==> config.mk <==
export PLATFORM = ihp-sg13g2
export DESIGN_NAME = hazard_ctrl_flat
export DESIGN_NICKNAME = d
export VERILOG_FILES = /design/src/rtl/pipe_pkg.sv /design/src/rtl/hazard_ctrl_if.sv /design/src/rtl/sat_counter.sv /design/src/rtl/hazard_ctrl.sv /design/src/flat_wrapper.sv
export SDC_FILE = /design/constraint.sdc
export NUM_CORES = 1
export LEC_CHECK = 0
export ABC_CLOCK_PERIOD_IN_PS = 1420
export BUFFER_PORTS_ARGS = -buffer_cell sg13g2_buf_1
export CAP_MARGIN = 15
export CELL_PAD_IN_SITES_DETAIL_PLACEMENT = 0
export CELL_PAD_IN_SITES_GLOBAL_PLACEMENT = 1
export CORE_MARGIN = 20
export CORE_UTILIZATION = 41
export DETAILED_ROUTE_END_ITERATION = 16
export GPL_ROUTABILITY_DRIVEN = 0
export MAX_ROUTING_LAYER = Metal4
export PLACE_DENSITY_LB_ADDON = 0.25
export SLEW_MARGIN = 20
export SYNTH_ARGS = -nofsm -noshare
export SYNTH_HDL_FRONTEND = slang
export SYNTH_SLANG_ARGS = --single-unit
==> constraint.sdc <==
create_clock -name clkHAZ -period 1.42 [get_ports clkHAZ]
set_input_delay 0.071 -clock clkHAZ [delete_from_list [all_inputs] [get_ports clkHAZ]]
set_output_delay 0.071 -clock clkHAZ [all_outputs]
set_load 0.02 [all_outputs]
==> src/rtl/pipe_pkg.sv <==
// pipe_pkg: encodings shared by the pipeline registers and the hazard controller
package pipe_pkg;
  typedef enum logic [1:0] {RUN = 2'd0, MEM_WAIT = 2'd1, ERROR = 2'd2} state_t;
  localparam logic [4:0] ZERO_REG = 5'd0;
  typedef struct packed {
    logic pc_en;
    logic ifid_en;
    logic idex_en;
    logic exmem_en;
    logic memwb_en;
    logic ifid_flush;
    logic idex_flush;
    logic exmem_flush;
    logic pc_sel;
  } ctrl_t;
  // all-zero control word: a bubble everywhere it is loaded
  localparam ctrl_t BUBBLE = '0;
endpackage

==> src/rtl/hazard_ctrl_if.sv <==
// hazard_ctrl_if: decode/EX/MEM hazard inputs and pipeline register controls
interface hazard_ctrl_if #(parameter int CNT_W = 16);
  logic [4:0] IFID_rs, IFID_rt, IDEX_rt;
  logic IDEX_MemRead, EXMEM_Branch, EXMEM_ZF, EXMEM_jump, EXMEM_MemRead, EXMEM_MemWrite, mem_ready;
  logic pc_en, ifid_en, idex_en, exmem_en, memwb_en;
  logic ifid_flush, idex_flush, exmem_flush, pc_sel, mem_req;
  logic [1:0] state;
  logic mem_timeout;
  logic [CNT_W-1:0] stall_cnt, flush_cnt;
  modport master (
    output IFID_rs, IFID_rt, IDEX_rt, IDEX_MemRead, EXMEM_Branch, EXMEM_ZF, EXMEM_jump,
           EXMEM_MemRead, EXMEM_MemWrite, mem_ready,
    input  pc_en, ifid_en, idex_en, exmem_en, memwb_en, ifid_flush, idex_flush, exmem_flush,
           pc_sel, mem_req, state, mem_timeout, stall_cnt, flush_cnt
  );
  modport slave (
    input  IFID_rs, IFID_rt, IDEX_rt, IDEX_MemRead, EXMEM_Branch, EXMEM_ZF, EXMEM_jump,
           EXMEM_MemRead, EXMEM_MemWrite, mem_ready,
    output pc_en, ifid_en, idex_en, exmem_en, memwb_en, ifid_flush, idex_flush, exmem_flush,
           pc_sel, mem_req, state, mem_timeout, stall_cnt, flush_cnt
  );
endinterface

==> src/rtl/sat_counter.sv <==
// sat_counter: up-counter that sticks at all-ones, async active-high reset
module sat_counter #(parameter int W = 16) (
  input  logic         clk,
  input  logic         rst,
  input  logic         inc,
  output logic [W-1:0] q
);
  always_ff @(posedge clk or posedge rst)
    if (rst) q <= '0;
    else if (inc && q != '1) q <= q + 1'b1;
endmodule

==> src/rtl/hazard_ctrl.sv <==
// hazard_ctrl: load-use stalls, EX/MEM redirects and data-memory wait/timeout sequencing
module hazard_ctrl import pipe_pkg::*; #(
  parameter int MEM_TIMEOUT = 15,
  parameter int CNT_W = 16
) (
  input logic clkHAZ,
  input logic rstHAZ,
  hazard_ctrl_if.slave hz
);
  localparam int TW = MEM_TIMEOUT > 1 ? $clog2(MEM_TIMEOUT) : 1;
  localparam ctrl_t RUN_C = 9'b11111_000_0;
  localparam ctrl_t LU_C  = 9'b00111_010_0;
  localparam ctrl_t TKN_C = 9'b11111_111_1;
  state_t st, st_n;
  logic [TW-1:0] tmr, tmr_n;
  logic tmo_q, tmo_n, stall_inc, flush_inc, memop, taken, lu;
  ctrl_t c, run_c, o;
  assign memop = hz.EXMEM_MemRead | hz.EXMEM_MemWrite;
  assign taken = (hz.EXMEM_Branch & hz.EXMEM_ZF) | hz.EXMEM_jump;
  assign lu = hz.IDEX_MemRead && hz.IDEX_rt != ZERO_REG &&
              (hz.IDEX_rt == hz.IFID_rs || hz.IDEX_rt == hz.IFID_rt);
  assign run_c = taken ? TKN_C : lu ? LU_C : RUN_C;
  // a redirect only fires on a cycle where EX/MEM advances, so a held branch is taken once on release
  always_comb begin
    c = BUBBLE;
    st_n = st;
    tmr_n = tmr;
    tmo_n = tmo_q;
    stall_inc = 1'b0;
    flush_inc = 1'b0;
    if (st == RUN && memop && !hz.mem_ready) begin
      st_n = MEM_WAIT;
      tmr_n = TW'(MEM_TIMEOUT - 1);
      stall_inc = 1'b1;
    end else if (st == MEM_WAIT && !hz.mem_ready) begin
      if (tmr == '0) begin
        st_n = ERROR;
        tmo_n = 1'b1;
      end else begin
        tmr_n = tmr - 1'b1;
        stall_inc = 1'b1;
      end
    end else if (st != ERROR) begin
      c = run_c;
      st_n = RUN;
      flush_inc = taken;
      stall_inc = !taken && lu;
    end
  end
  always_ff @(posedge clkHAZ or posedge rstHAZ)
    if (rstHAZ) begin
      st <= RUN;
      tmr <= '0;
      tmo_q <= 1'b0;
    end else begin
      st <= st_n;
      tmr <= tmr_n;
      tmo_q <= tmo_n;
    end
  assign o = rstHAZ ? BUBBLE : c;
  assign {hz.pc_en, hz.ifid_en, hz.idex_en, hz.exmem_en, hz.memwb_en,
          hz.ifid_flush, hz.idex_flush, hz.exmem_flush, hz.pc_sel} = o;
  assign hz.mem_req = !rstHAZ && memop && st != ERROR;
  assign hz.state = st;
  assign hz.mem_timeout = tmo_q;
  sat_counter #(.W(CNT_W)) u_stall (.clk(clkHAZ), .rst(rstHAZ), .inc(stall_inc), .q(hz.stall_cnt));
  sat_counter #(.W(CNT_W)) u_flush (.clk(clkHAZ), .rst(rstHAZ), .inc(flush_inc), .q(hz.flush_cnt));
endmodule

==> src/flat_wrapper.sv <==
// flat-port wrapper written by rule: the top's interface ports become plain ports
module hazard_ctrl_flat import pipe_pkg::*;
#(
  parameter int MEM_TIMEOUT = 15,
  parameter int CNT_W = 16
)
  (clkHAZ, rstHAZ, hz_IFID_rs, hz_IFID_rt, hz_IDEX_rt, hz_IDEX_MemRead, hz_EXMEM_Branch, hz_EXMEM_ZF, hz_EXMEM_jump, hz_EXMEM_MemRead, hz_EXMEM_MemWrite, hz_mem_ready, hz_pc_en, hz_ifid_en, hz_idex_en, hz_exmem_en, hz_memwb_en, hz_ifid_flush, hz_idex_flush, hz_exmem_flush, hz_pc_sel, hz_mem_req, hz_state, hz_mem_timeout, hz_stall_cnt, hz_flush_cnt);
  hazard_ctrl_if #(.CNT_W(CNT_W)) hz_i ();
  input logic clkHAZ;
  input logic rstHAZ;
  input wire logic [$bits(hz_i.IFID_rs)-1:0] hz_IFID_rs;
  input wire logic [$bits(hz_i.IFID_rt)-1:0] hz_IFID_rt;
  input wire logic [$bits(hz_i.IDEX_rt)-1:0] hz_IDEX_rt;
  input wire logic [$bits(hz_i.IDEX_MemRead)-1:0] hz_IDEX_MemRead;
  input wire logic [$bits(hz_i.EXMEM_Branch)-1:0] hz_EXMEM_Branch;
  input wire logic [$bits(hz_i.EXMEM_ZF)-1:0] hz_EXMEM_ZF;
  input wire logic [$bits(hz_i.EXMEM_jump)-1:0] hz_EXMEM_jump;
  input wire logic [$bits(hz_i.EXMEM_MemRead)-1:0] hz_EXMEM_MemRead;
  input wire logic [$bits(hz_i.EXMEM_MemWrite)-1:0] hz_EXMEM_MemWrite;
  input wire logic [$bits(hz_i.mem_ready)-1:0] hz_mem_ready;
  output wire logic [$bits(hz_i.pc_en)-1:0] hz_pc_en;
  output wire logic [$bits(hz_i.ifid_en)-1:0] hz_ifid_en;
  output wire logic [$bits(hz_i.idex_en)-1:0] hz_idex_en;
  output wire logic [$bits(hz_i.exmem_en)-1:0] hz_exmem_en;
  output wire logic [$bits(hz_i.memwb_en)-1:0] hz_memwb_en;
  output wire logic [$bits(hz_i.ifid_flush)-1:0] hz_ifid_flush;
  output wire logic [$bits(hz_i.idex_flush)-1:0] hz_idex_flush;
  output wire logic [$bits(hz_i.exmem_flush)-1:0] hz_exmem_flush;
  output wire logic [$bits(hz_i.pc_sel)-1:0] hz_pc_sel;
  output wire logic [$bits(hz_i.mem_req)-1:0] hz_mem_req;
  output wire logic [$bits(hz_i.state)-1:0] hz_state;
  output wire logic [$bits(hz_i.mem_timeout)-1:0] hz_mem_timeout;
  output wire logic [$bits(hz_i.stall_cnt)-1:0] hz_stall_cnt;
  output wire logic [$bits(hz_i.flush_cnt)-1:0] hz_flush_cnt;
  assign hz_i.IFID_rs = hz_IFID_rs;
  assign hz_i.IFID_rt = hz_IFID_rt;
  assign hz_i.IDEX_rt = hz_IDEX_rt;
  assign hz_i.IDEX_MemRead = hz_IDEX_MemRead;
  assign hz_i.EXMEM_Branch = hz_EXMEM_Branch;
  assign hz_i.EXMEM_ZF = hz_EXMEM_ZF;
  assign hz_i.EXMEM_jump = hz_EXMEM_jump;
  assign hz_i.EXMEM_MemRead = hz_EXMEM_MemRead;
  assign hz_i.EXMEM_MemWrite = hz_EXMEM_MemWrite;
  assign hz_i.mem_ready = hz_mem_ready;
  assign hz_pc_en = hz_i.pc_en;
  assign hz_ifid_en = hz_i.ifid_en;
  assign hz_idex_en = hz_i.idex_en;
  assign hz_exmem_en = hz_i.exmem_en;
  assign hz_memwb_en = hz_i.memwb_en;
  assign hz_ifid_flush = hz_i.ifid_flush;
  assign hz_idex_flush = hz_i.idex_flush;
  assign hz_exmem_flush = hz_i.exmem_flush;
  assign hz_pc_sel = hz_i.pc_sel;
  assign hz_mem_req = hz_i.mem_req;
  assign hz_state = hz_i.state;
  assign hz_mem_timeout = hz_i.mem_timeout;
  assign hz_stall_cnt = hz_i.stall_cnt;
  assign hz_flush_cnt = hz_i.flush_cnt;
  hazard_ctrl #(.MEM_TIMEOUT(MEM_TIMEOUT), .CNT_W(CNT_W)) u_core (.clkHAZ(clkHAZ), .rstHAZ(rstHAZ), .hz(hz_i));
endmodule
# Word-level counts from Yosys, hierarchy flattened

Index checks and enable logic that the tools add are counted.

Bitwise operators: 4
Reduce and logical (&&, ||, !) cells: 22
Muxes and demuxes: 20
Equality and inequality tests: 8
Add/subtract/negate cells: 3

Operator list:

| kind                                              | number |
|---|---|
| two-way mux 9 bit                                 | 6 |
| adder 16 x 1 -> 16 bit (second input constant)    | 2 |
| != test 16 bit (second input constant)            | 2 |
| two-way mux 4 bit                                 | 3 |
| == test 5 bit                                     | 2 |
| logical AND 1 bit                                 | 10 |
| two-way mux 2 bit                                 | 4 |
| two-way mux 1 bit                                 | 7 |
| nonzero test 5 bit                                | 1 |
| logical NOT 4 bit                                 | 1 |
| AND reduction 2 bit                               | 2 |
| subtractor 4 x 1 -> 4 bit (second input constant) | 1 |
| logical NOT 1 bit                                 | 3 |
| != test 3 x 2 -> 1 bit (second input constant)    | 1 |
| AND reduction 3 bit                               | 1 |
| nonzero test 3 bit                                | 1 |
| == test 2 x 1 -> 1 bit (second input constant)    | 1 |
| logical NOT 2 bit                                 | 1 |
| != test 2 x 1 -> 1 bit (second input constant)    | 1 |
| != test 2 bit (second input constant)             | 1 |
| bitwise OR 1 bit                                  | 2 |
| nonzero test 2 bit                                | 1 |
| AND 1 bit                                         | 1 |
| logical OR 1 bit                                  | 1 |
| NOT 1 bit                                         | 1 |

Output and inout port bits: 45
Register bits after elaboration: 39
Logic and storage cells: 62
Input bits: 24

# Logic depth before layout (Yosys ltp)

Gate-level depths: netlist of run 1.

Word-level depth: 9
Mapped depth: 8
Gate-level depth less buffers: 6

# Cells and area by module

A second synthesis of run 1 with hierarchy kept.

Cell total of the unflattened synthesis: 225
Area, all modules: 3748.5 um^2

Modules (own cells, without submodules):

| module      | seq. area each (um^2) | cells each | area each (um^2) | times used |
|---|---|---|---|---|
| sat_counter | 783.8                 | 76         | 1386.2           | 2 |
| hazard_ctrl | 342.9                 | 73         | 976.1            | 1 |

# Worst setup path after synthesis of run 1

No wires, ideal clock.

Path type: input to output
Start: input rstHAZ
End: output hz_pc_en
Stages: 5
Data required time: 1.349 ns
Path buffers: 1
Arrival time: 1.301 ns
Path slack: 0.048 ns
Cell sequence: inv_1 > nand2b_1 > inv_1 > and2_1 > buf_1

Cells in the longest elaborated chain, start to end: 1

RTL lines:

| what              | RTL line           | RTL |
|---|---|---|
| start, declared   | flat_wrapper.sv:10 | `input logic rstHAZ;` |
| two-way mux 9 bit | hazard_ctrl.sv:60  | `assign o = rstHAZ ? BUBBLE : c;` |
| end, declared     | flat_wrapper.sv:21 | `output wire logic [$bits(hz_i.pc_en)-1:0] hz_pc_en;` |

Every way passes these cells.

# Final worst setup path of run 1

Start: register u_core.st[0], in the netlist u_core.hz.state[0]
End: register u_core.u_flush.q[4]

Cells in the longest elaborated chain, start to end: 5
Elaborated cells between the ends (all ways): 10
Classes of those cells: eq/ne (2); mux (3); reduce/logical (5)

RTL lines:

| what                                                   | RTL line                             | RTL |
|---|---|---|
| start, declared                                        | hazard_ctrl.sv:14                    | `state_t st, st_n;` |
| start signal, assigned                                 | hazard_ctrl.sv:56                    | `st <= st_n;` |
| != test 2 bit (tied with other cells)                  | hazard_ctrl.sv:43                    | `end else if (st != ERROR) begin` |
| two-way mux 1 bit (tied with other cells)              | hazard_ctrl.sv:43                    |  |
| two-way mux 1 bit or logical AND 1 bit (tied branches) | hazard_ctrl.sv:35, hazard_ctrl.sv:31 |  |
| two-way mux 1 bit (*)                                  | hazard_ctrl.sv:31                    | `if (st == RUN && memop && !hz.mem_ready) begin` |
| logical AND 1 bit (*)                                  | sat_counter.sv:10                    | `else if (inc && q != '1) q <= q + 1'b1;` |
| end signal, assigned                                   | sat_counter.sv:10                    |  |
| end, declared                                          | sat_counter.sv:6                     | `output logic [W-1:0] q` |

Mark *: on every way between the ends. The rest lies on a longest branch, timed or not.
A chain may end at the register's enable or synchronous reset.

==> summary.md, run 1 <==
| Metric | Value |
|---|---|
| Outcome | `finished, final reports clean` |
| Highest Signal Layer | `Metal4` |
| Max FO, Critical Path | `7` |
| Final Hold Viols | `0` |
| Cell Area, Synth | `around 3600 µm²` |
| Clock sinks | `39` |
| Kind of critical path | `reg -> reg` |
| Drt wl/cell | `around 24 µm` |
| Die X | `approximately 130 µm` |
| Row count | `24` |
| Switch Pwr | `around 660 µW` |
| Sequential share of power | `0.655` |
| Clock Skews | `roughly 0.0049 ns` |
| Routed wl Metal3 | `about 2700 µm` |
| Maxcap violations | `0` |
| DR vias | `roughly 1600` |
| Distinct cells, synth | `28` |
| P_leak | `~0.27 µW` |
| Vias in the first global route | `approximately 1600` |
| Critical Path Start Type | `flip-flop` |
| Post-Synthesis Cells | `roughly 200` |
| Initial core utilization | `0.4261` |
| Area grow syn2layout | `20.26%` |
| CP bufs+invs | `0` |
| Switching Fraction | `0.2300` |
| CTS clk-pin slew, worst paths | `approximately 0.04 ns` |
| Clock power share | `0.163` |
| Detailed placement HPWL | `roughly 5700 µm` |
| GRT Total Usage | `0.07811` |
| Pre-antenna DRT Iters | `4` |
| Synth Warn # | `1` |
| Placed insts | `~280` |
| Max-fanout violation count | `0` |
| Post-Layout Cell Count | `between 200 and 300` |
| Antenna violations before repair | `0` |
| Ports | `about 70` |
| Crit end category | `flip-flop` |
| Max-slew headroom | `0.8692` |
| Clock Latency Late Sink | `0.22 ns` |
| FF+latch count, synth | `39` |
| Largest net degree at the start of global routing | `9` |
| Final worst-path cycle share | `0.9450` |
| Fmax | `roughly 750 MHz` |
| Highest-count cells in the layout ignoring fill and taps | `buf_1, dfrbpq_1, xnor2_1` |
| Share of cells above drive strength 1 | `0.05517` |
| Min-Delay Path Class | `in -> reg` |
| Core Area | `around 8400 µm²` |
| CTS root buf | `buf_4` |
| CP required | `~1.5 ns` |
| Port Buffers | `68` |
| Hold_buf cts | `0` |
| # diodes | `0` |
| Post-layout min period | `around 1.3 ns` |
| DRT Wirelength | `6945 µm` |
| Die Y | `133.7 µm` |
| CP Cell Sequence | `nand2b_1 -> o21ai_1 -> or2_1 -> nor3_1 -> nand3_1 -> xnor2_1` |
| Die footprint | `~18000 µm²` |
| Worst vdd ir | `roughly 3.8 mV` |
| Sum Neg Setup Slack | `0 ns` |
| First-pass GRT wire length | `roughly 11000 µm` |
| Final Net Count | `between 300 and 400` |
| Most common cell after layout, fill and taps aside | `buf_1` |
| Worst slew pin tran | `between 0.3 and 0.4 ns` |
| Pwr/cell area | `661.7 nW/µm²` |
| Crit-path leading delay family | `simple AND/OR/NAND/NOR gates` |
| Finish-stage setup viols | `0` |
| Metal2 Routed Length | `approximately 4200 µm` |
| Sequential-to-total area share from yosys stat | `0.5308` |
| Max incr delay on CP | `0.31 ns` |
| Placement Setup Slack | `between 0.05 and 0.06 ns` |
| CTS Buffer Depth | `2` |
| Vias per cell | `approximately 5.4` |
| Remaining DRCs | `0` |
| CTS tree | `built` |
| Well tap count | `0` |
| DR WL Metal4 | `between 50 and 60 µm` |
| Overflow after GRT | `0` |
| CTS H-Tree Depth | `3` |
| Max-slew violations | `0` |
| Internal | `2206 µW` |
| Comb pwr share | `0.182` |
| Net count after synthesis | `between 200 and 250` |
| CTS buffer count | `9` |
| Fin worst setup slack | `about 0.08 ns` |
| Arr. time, crit path | `1.44 ns` |
| Mapped Avg Cell Area | `between 15 and 20 µm²` |
| Final ANT Viol Nets | `0` |
| Iter 0 DRT Violations | `81` |
| Critical Path Slowest Stage Cell | `nor3_1` |
| RSZ-0062 raised after global routing | `yes` |
==> power by group through the flow <==
stage	Sequential (µW)	Clock, µW	Combinational, µW
final	1880	467	522
after global routing	1900	525	579
after CTS	1880	483	536
after detailed placement	1890	0	533
after global placement	1890	0	527
after floorplan	1970	0	228
==> flip-flops by register name, summed over array words and instances (netlist names) <==
signal and cells:
u_core.u_stall.q 16, u_core.hz.state 2, u_core.u_flush.q 16, u_core.tmr 4, u_core.hz.mem_timeout 1
==> final timing paths <==
| path | depth (start not counted) | to | slack (ns) | start |
|---|---|---|---|---|
| setup / recovery | 6 | u_core.u_flush.q[4]$_DFFE_PP0P_ | 0.08 | u_core.hz.state[0]$_DFFE_PP0P_ |
| hold reg to reg | 1 | u_core.u_flush.q[11]$_DFFE_PP0P_ | 0.29 | u_core.u_flush.q[11]$_DFFE_PP0P_ |
| setup reg to reg | 6 | u_core.u_flush.q[4]$_DFFE_PP0P_ | 0.08 | u_core.hz.state[0]$_DFFE_PP0P_ |
| hold / removal | 4 | u_core.hz.mem_timeout$_DFFE_PP0P_ | 0.18 | hz_mem_ready |
| max in group asynchronous | 5 | u_core.u_stall.q[7]$_DFFE_PP0P_ | 0.78 | rstHAZ |
| min in group asynchronous | 2 | u_core.u_flush.q[5]$_DFFE_PP0P_ | 0.19 | rstHAZ |
==> synth_stat cells (all sizes together) <==
cell type / instances / area, µm²
or4: 1 / 14.52
xor2: 14 / 203.2
nor4: 2 / 21.77
nand2: 13 / 94.35
nor2: 10 / 76.20
inv: 6 / 32.66
a21o: 2 / 25.40
and4: 3 / 43.55
nand4: 11 / 119.8
and3: 5 / 63.50
nand3b: 2 / 25.40
dfrbpq: 39 / 1911
or2: 2 / 18.14
nand2b: 8 / 72.58
o21ai: 5 / 45.36
mux2: 3 / 54.43
nor3: 11 / 99.79
buf: 8 / 68.95
nand3: 15 / 136.1
or3: 1 / 12.70
and2: 8 / 72.58
a22oi: 1 / 10.85
nor2b: 2 / 18.14
a21oi: 6 / 54.43
xnor2: 21 / 304.8
==> through the flow <==
stage	hold slack [ns]	instance area, µm²	utilization	total power (µW)
floorplan	0.2099	3600	-	2203
global placement	0.2781	4177	0.4944	2420
detailed placement	0.2748	4177	0.4944	2428
CTS	0.1613	4313	0.5105	2897
global route	0.1874	4329	0.5125	3002
finish	0.1815	4329	0.5125	2865
==> per-layer routing <==
| metal | up-vias | track usage |
|---|---|---|
| Metal1 | 899 | - |
| Metal2 | 658 | 0.1530 |
| Metal3 | 10 | 0.08049 |
| Metal4 | 0 | 0 |
| Metal5 | - | - |
==> repair_timing <==
action	CTS	global route
endpoints found under the setup margin	0	19
setup buffers	0	1
resized for setup	0	2
==> cell families after synthesis <==
kind of cell / share of synthesized area
mux: 0.01512
compound gates: 0.03779
buf+inv: 0.02823
simple gates: 0.2470
xor+xnor: 0.1411
flops: 0.5308
==> final cells by class <==
type	count	area [µm²]
clock inverters	1	5.443
inverters	6	32.66
repair buffers	89	662.3
clock buffers	9	130.6
flip-flops and latches	39	1911
multi-input cells	146	1588
fillers	504	4119
==> worst min-delay path, delay by kind of cell <==
family | cells | cell delay (ns)
AND/OR/NAND/NOR | 2 | 0.13
AO/OA/AOI/OAI | 1 | 0.11
buffers and inverters | 1 | 0.06
(Power assumes the default switching activity.)
==> inputs of run 2 (changes only) <==
--- a/config.mk
+++ b/config.mk
@@ -15,7 +15,7 @@
 export DETAILED_ROUTE_END_ITERATION = 16
 export GPL_ROUTABILITY_DRIVEN = 0
 export MAX_ROUTING_LAYER = Metal4
-export PLACE_DENSITY_LB_ADDON = 0.25
+export PLACE_DENSITY_LB_ADDON = 0.1
 export SLEW_MARGIN = 20
 export SYNTH_ARGS = -nofsm -noshare
 export SYNTH_HDL_FRONTEND = slang
==> run 2 against run 1 <==
Against the previous run:
- global-route usage fell by 0.11 points
- via count rose by 0.45%
- clock power rose by 2%
- utilization barely moved
- final cell count did not move
- clock skew rose by 0.0032 ns
- critical path type unchanged
- critical endpoint is now u_core.u_stall.q[6]$_DFFE_PP0P_
- largest power group unchanged
==> summary.md, run 2 (synthesized netlist as in run 1, its figures left out) <==
| Metric | Value |
|---|---|
| Outcome | `finished, final reports clean (unchanged)` |
| CP Cell Sequence | `and4_1 -> nand4_1 -> nor2_2 -> nand4_1 -> buf_2 -> nand4_1 -> xnor2_1 (was nand2b_1 -> o21ai_1 -> or2_1 -> nor3_1 -> nand3_1 -> xnor2_1)` |
| Overflow after GRT | `0 (unchanged)` |
| Kind of critical path | `reg -> reg (unchanged)` |
| Reg area | `1911 µm² (unchanged)` |
| Port Buffers | `68 (unchanged)` |
| CTS buffer count | `9 (unchanged)` |
| Final worst-path cycle share | `0.8960 (was 0.9450)` |
| Largest net degree at the start of global routing | `9 (unchanged)` |
| CP Capture Point | `u_core.u_stall.q[6]$_DFFE_PP0P_ (was u_core.u_flush.q[4]$_DFFE_PP0P_)` |
| Max FO, Critical Path | `8 (was 7)` |
| Post-Layout Cell Count | `290 (unchanged)` |
| CTS Buffer Depth | `2 (unchanged)` |
| Pwr/cell area | `665.0 nW/µm² (was 661.7 nW/µm²)` |
| Internal | `2215 µW (was 2206 µW)` |
| Remaining DRCs | `0 (unchanged)` |
| Vias in the first global route | `1679 (was 1641)` |
| Post-layout min period | `1.272 ns (was 1.342 ns)` |
| Maxcap violations | `0 (unchanged)` |
| Post-route cell area | `4333 µm² (was 4329 µm²)` |
| Final ANT Viol Nets | `0 (unchanged)` |
| Iter 0 DRT Violations | `55 (was 81)` |
| Arr. time, crit path | `1.37 ns (was 1.44 ns)` |
| Worst vdd ir | `5.985 mV (was 3.788 mV)` |
| Regs by FF count | `u_core.u_flush.q (16), u_core.u_stall.q (16), u_core.tmr (4) (unchanged)` |
| Clock Latency Late Sink | `0.23 ns (was 0.22 ns)` |
| Final Hold Viols | `0 (unchanged)` |
| Ports | `69 (unchanged)` |
| Crit end category | `flip-flop (unchanged)` |
| Pre-antenna DRT Iters | `4 (unchanged)` |
| R2r setup slk | `0.15 ns (was 0.08 ns)` |
| Die Y | `133.7 µm (unchanged)` |
| Antenna violations before repair | `0 (unchanged)` |
| R2R Path Start | `u_core.u_stall.q[7]$_DFFE_PP0P_ (was u_core.hz.state[0]$_DFFE_PP0P_)` |
| First-pass GRT wire length | `10600 µm (was 10860 µm)` |
| Die footprint | `17880 µm² (unchanged)` |
| Row count | `24 (unchanged)` |
| DR vias | `1574 (was 1567)` |
| P_leak | `0.2715 µW (was 0.2724 µW)` |
| Initial core utilization | `0.4261 (unchanged)` |
| Final Net Count | `315 (unchanged)` |
| Worst slew pin tran | `0.2794 ns (was 0.3280 ns)` |
| Max incr delay on CP | `0.22 ns (was 0.31 ns)` |
| # diodes | `0 (unchanged)` |
| Area of the multi-input gates | `1588 µm² (unchanged)` |
| Drt wl/cell | `23.08 µm (was 23.95 µm)` |
| Number of fill cells in the layout | `505 (was 504)` |
| Most common cell after layout, fill and taps aside | `buf_1 (unchanged)` |
| DRT Wirelength | `6693 µm (was 6945 µm)` |
| CP required | `1.51 ns (was 1.52 ns)` |
| Well tap count | `0 (unchanged)` |
| Sequential share of power | `0.647 (was 0.655)` |
| RSZ-0062 raised after global routing | `no (was yes)` |
| Critical Path Slowest Stage Cell | `dfrbpq_1 (was nor3_1)` |
| Hold_buf cts | `0 (unchanged)` |
| Area grow syn2layout | `20.36% (was 20.26%)` |
| Vias per cell | `5.428 (was 5.403)` |
| Min-Delay Path Class | `in -> async (was in -> reg)` |
| Die X | `133.7 µm (unchanged)` |
| Core Area | `8448 µm² (unchanged)` |
| Placed insts | `279 (unchanged)` |
| Share of cells above drive strength 1 | `0.04483 (was 0.05517)` |
| Comb pwr share | `0.187 (was 0.182)` |
| Clock power share | `0.166 (was 0.163)` |
| Reg2reg end | `u_core.u_stall.q[6]$_DFFE_PP0P_ (was u_core.u_flush.q[4]$_DFFE_PP0P_)` |
| Max-slew headroom | `0.8886 (was 0.8692)` |
| CTS tree | `built (unchanged)` |
| CTS H-Tree Depth | `3 (unchanged)` |
| Sum Neg Setup Slack | `0 ns (unchanged)` |
| Clock Skews | `0.008061 ns (was 0.004851 ns)` |
| GRT Total Usage | `0.07698 (was 0.07811)` |
| Switching Fraction | `0.2311 (was 0.2300)` |
| Final Util | `0.5129 (was 0.5125)` |
| Critical Path Start Type | `flip-flop (unchanged)` |
| Finish-stage setup viols | `0 (unchanged)` |
| Max-fanout violation count | `0 (unchanged)` |
| Clock sinks | `39 (unchanged)` |
| Max-slew violations | `0 (unchanged)` |
| Switch Pwr | `665.7 µW (was 658.8 µW)` |
| CTS root buf | `buf_4 (unchanged)` |
| Detailed placement HPWL | `5610 µm (was 5710 µm)` |
| CP most frequent cell | `nand4_1` |
| CTS clk-pin slew, worst paths | `0.04 ns (about the same)` |
| DP Area | `4188 µm² (was 4177 µm²)` |
| Highest-count cells in the layout ignoring fill and taps | `buf_1, dfrbpq_1, xnor2_1 (unchanged)` |
| Worst Setup SP | `u_core.u_stall.q[7]$_DFFE_PP0P_ (was u_core.hz.state[0]$_DFFE_PP0P_)` |
| R2r worst-path depth | `7 (was 6)` |
| Fmax | `786.0 MHz (was 745.2 MHz)` |
-- run 2: cell types whose count changed in the layout (fill, tap and decap cells not counted) --
cell,change
buf_1,+3
buf_8,+1
buf_4,-1
buf_2,-3
-- run 2: timing repair --
item,4_1_cts,5_1_grt
endpoints found under the hold margin,0,0
setup endpoints to repair,0,1
gates resized for setup,0,0
setup buffers,0,1
-- run 2: worst max-delay path: cells and delay by family (launching register included) --
family | cells | cell delay (ns)
flip-flops | 1 | 0.22
AND/OR/NAND/NOR | 5 | 0.69
buffers and inverters | 1 | 0.15
XOR/XNOR | 1 | 0.09
-- run 2: power groups by stage --
stage / Combinational (µW) / Sequential [µW] / Clock (µW)
2_1_floorplan: 228 / 1970 / 0
3_3_place_gp: 544 / 1890 / 0
3_5_place_dp: 547 / 1880 / 0
4_1_cts: 548 / 1870 / 494
5_1_grt: 593 / 1890 / 530
6_report: 538 / 1860 / 478
-- run 2: worst min-delay path by stage --
stage                     cells past startpoint                              start  slack [ns]                                 to
after floorplan                               1                             rstHAZ        0.21                     hz_exmem_flush
after global placement                        1  u_core.hz.mem_timeout$_DFFE_PP0P_        0.28  u_core.hz.mem_timeout$_DFFE_PP0P_
after detailed placement                      1  u_core.hz.mem_timeout$_DFFE_PP0P_        0.28  u_core.hz.mem_timeout$_DFFE_PP0P_
after CTS                                     2                             rstHAZ        0.12     u_core.hz.state[1]$_DFFE_PP0P_
after global routing                          2                             rstHAZ        0.13     u_core.hz.state[1]$_DFFE_PP0P_
final                                         2                             rstHAZ        0.13     u_core.hz.state[1]$_DFFE_PP0P_
-- run 2: cell type report --
| class | instances | area share |
|---|---|---|
| flip-flops and latches | 39 | 0.4410 |
| multi-input cells | 146 | 0.3664 |
| repair buffers | 89 | 0.1537 |
| clock buffers | 9 | 0.03015 |
| inverters | 6 | 0.007538 |
| clock inverters | 1 | 0.001256 |
-- run 2: metrics by stage --
| stage | setup slack [ns] | power (µW) | hold WS [ns] |
|---|---|---|---|
| 4_1_cts | 0.1153 | 2910 | 0.1244 |
| 2_1_floorplan | 0.04821 | 2203 | 0.2099 |
| 5_1_grt | 0.007382 | 3010 | 0.1350 |
| 3_5_place_dp | 0.1001 | 2431 | 0.2804 |
| 6_report | 0.1478 | 2881 | 0.1284 |
| 3_3_place_gp | 0.1286 | 2432 | 0.2766 |
-- run 2: per-layer routing --
| layer | GRT usage | part of all wire | up-vias | routed length, µm |
|---|---|---|---|---|
| Metal2 | 0.1326 | 0.53 | 672 | 3574 |
| Metal1 | - | - | 894 | - |
| Metal4 | 0 | 0.0030 | 0 | 20 |
| Metal3 | 0.09287 | 0.46 | 8 | 3098 |
| Metal5 | - | 0 | - | 0 |
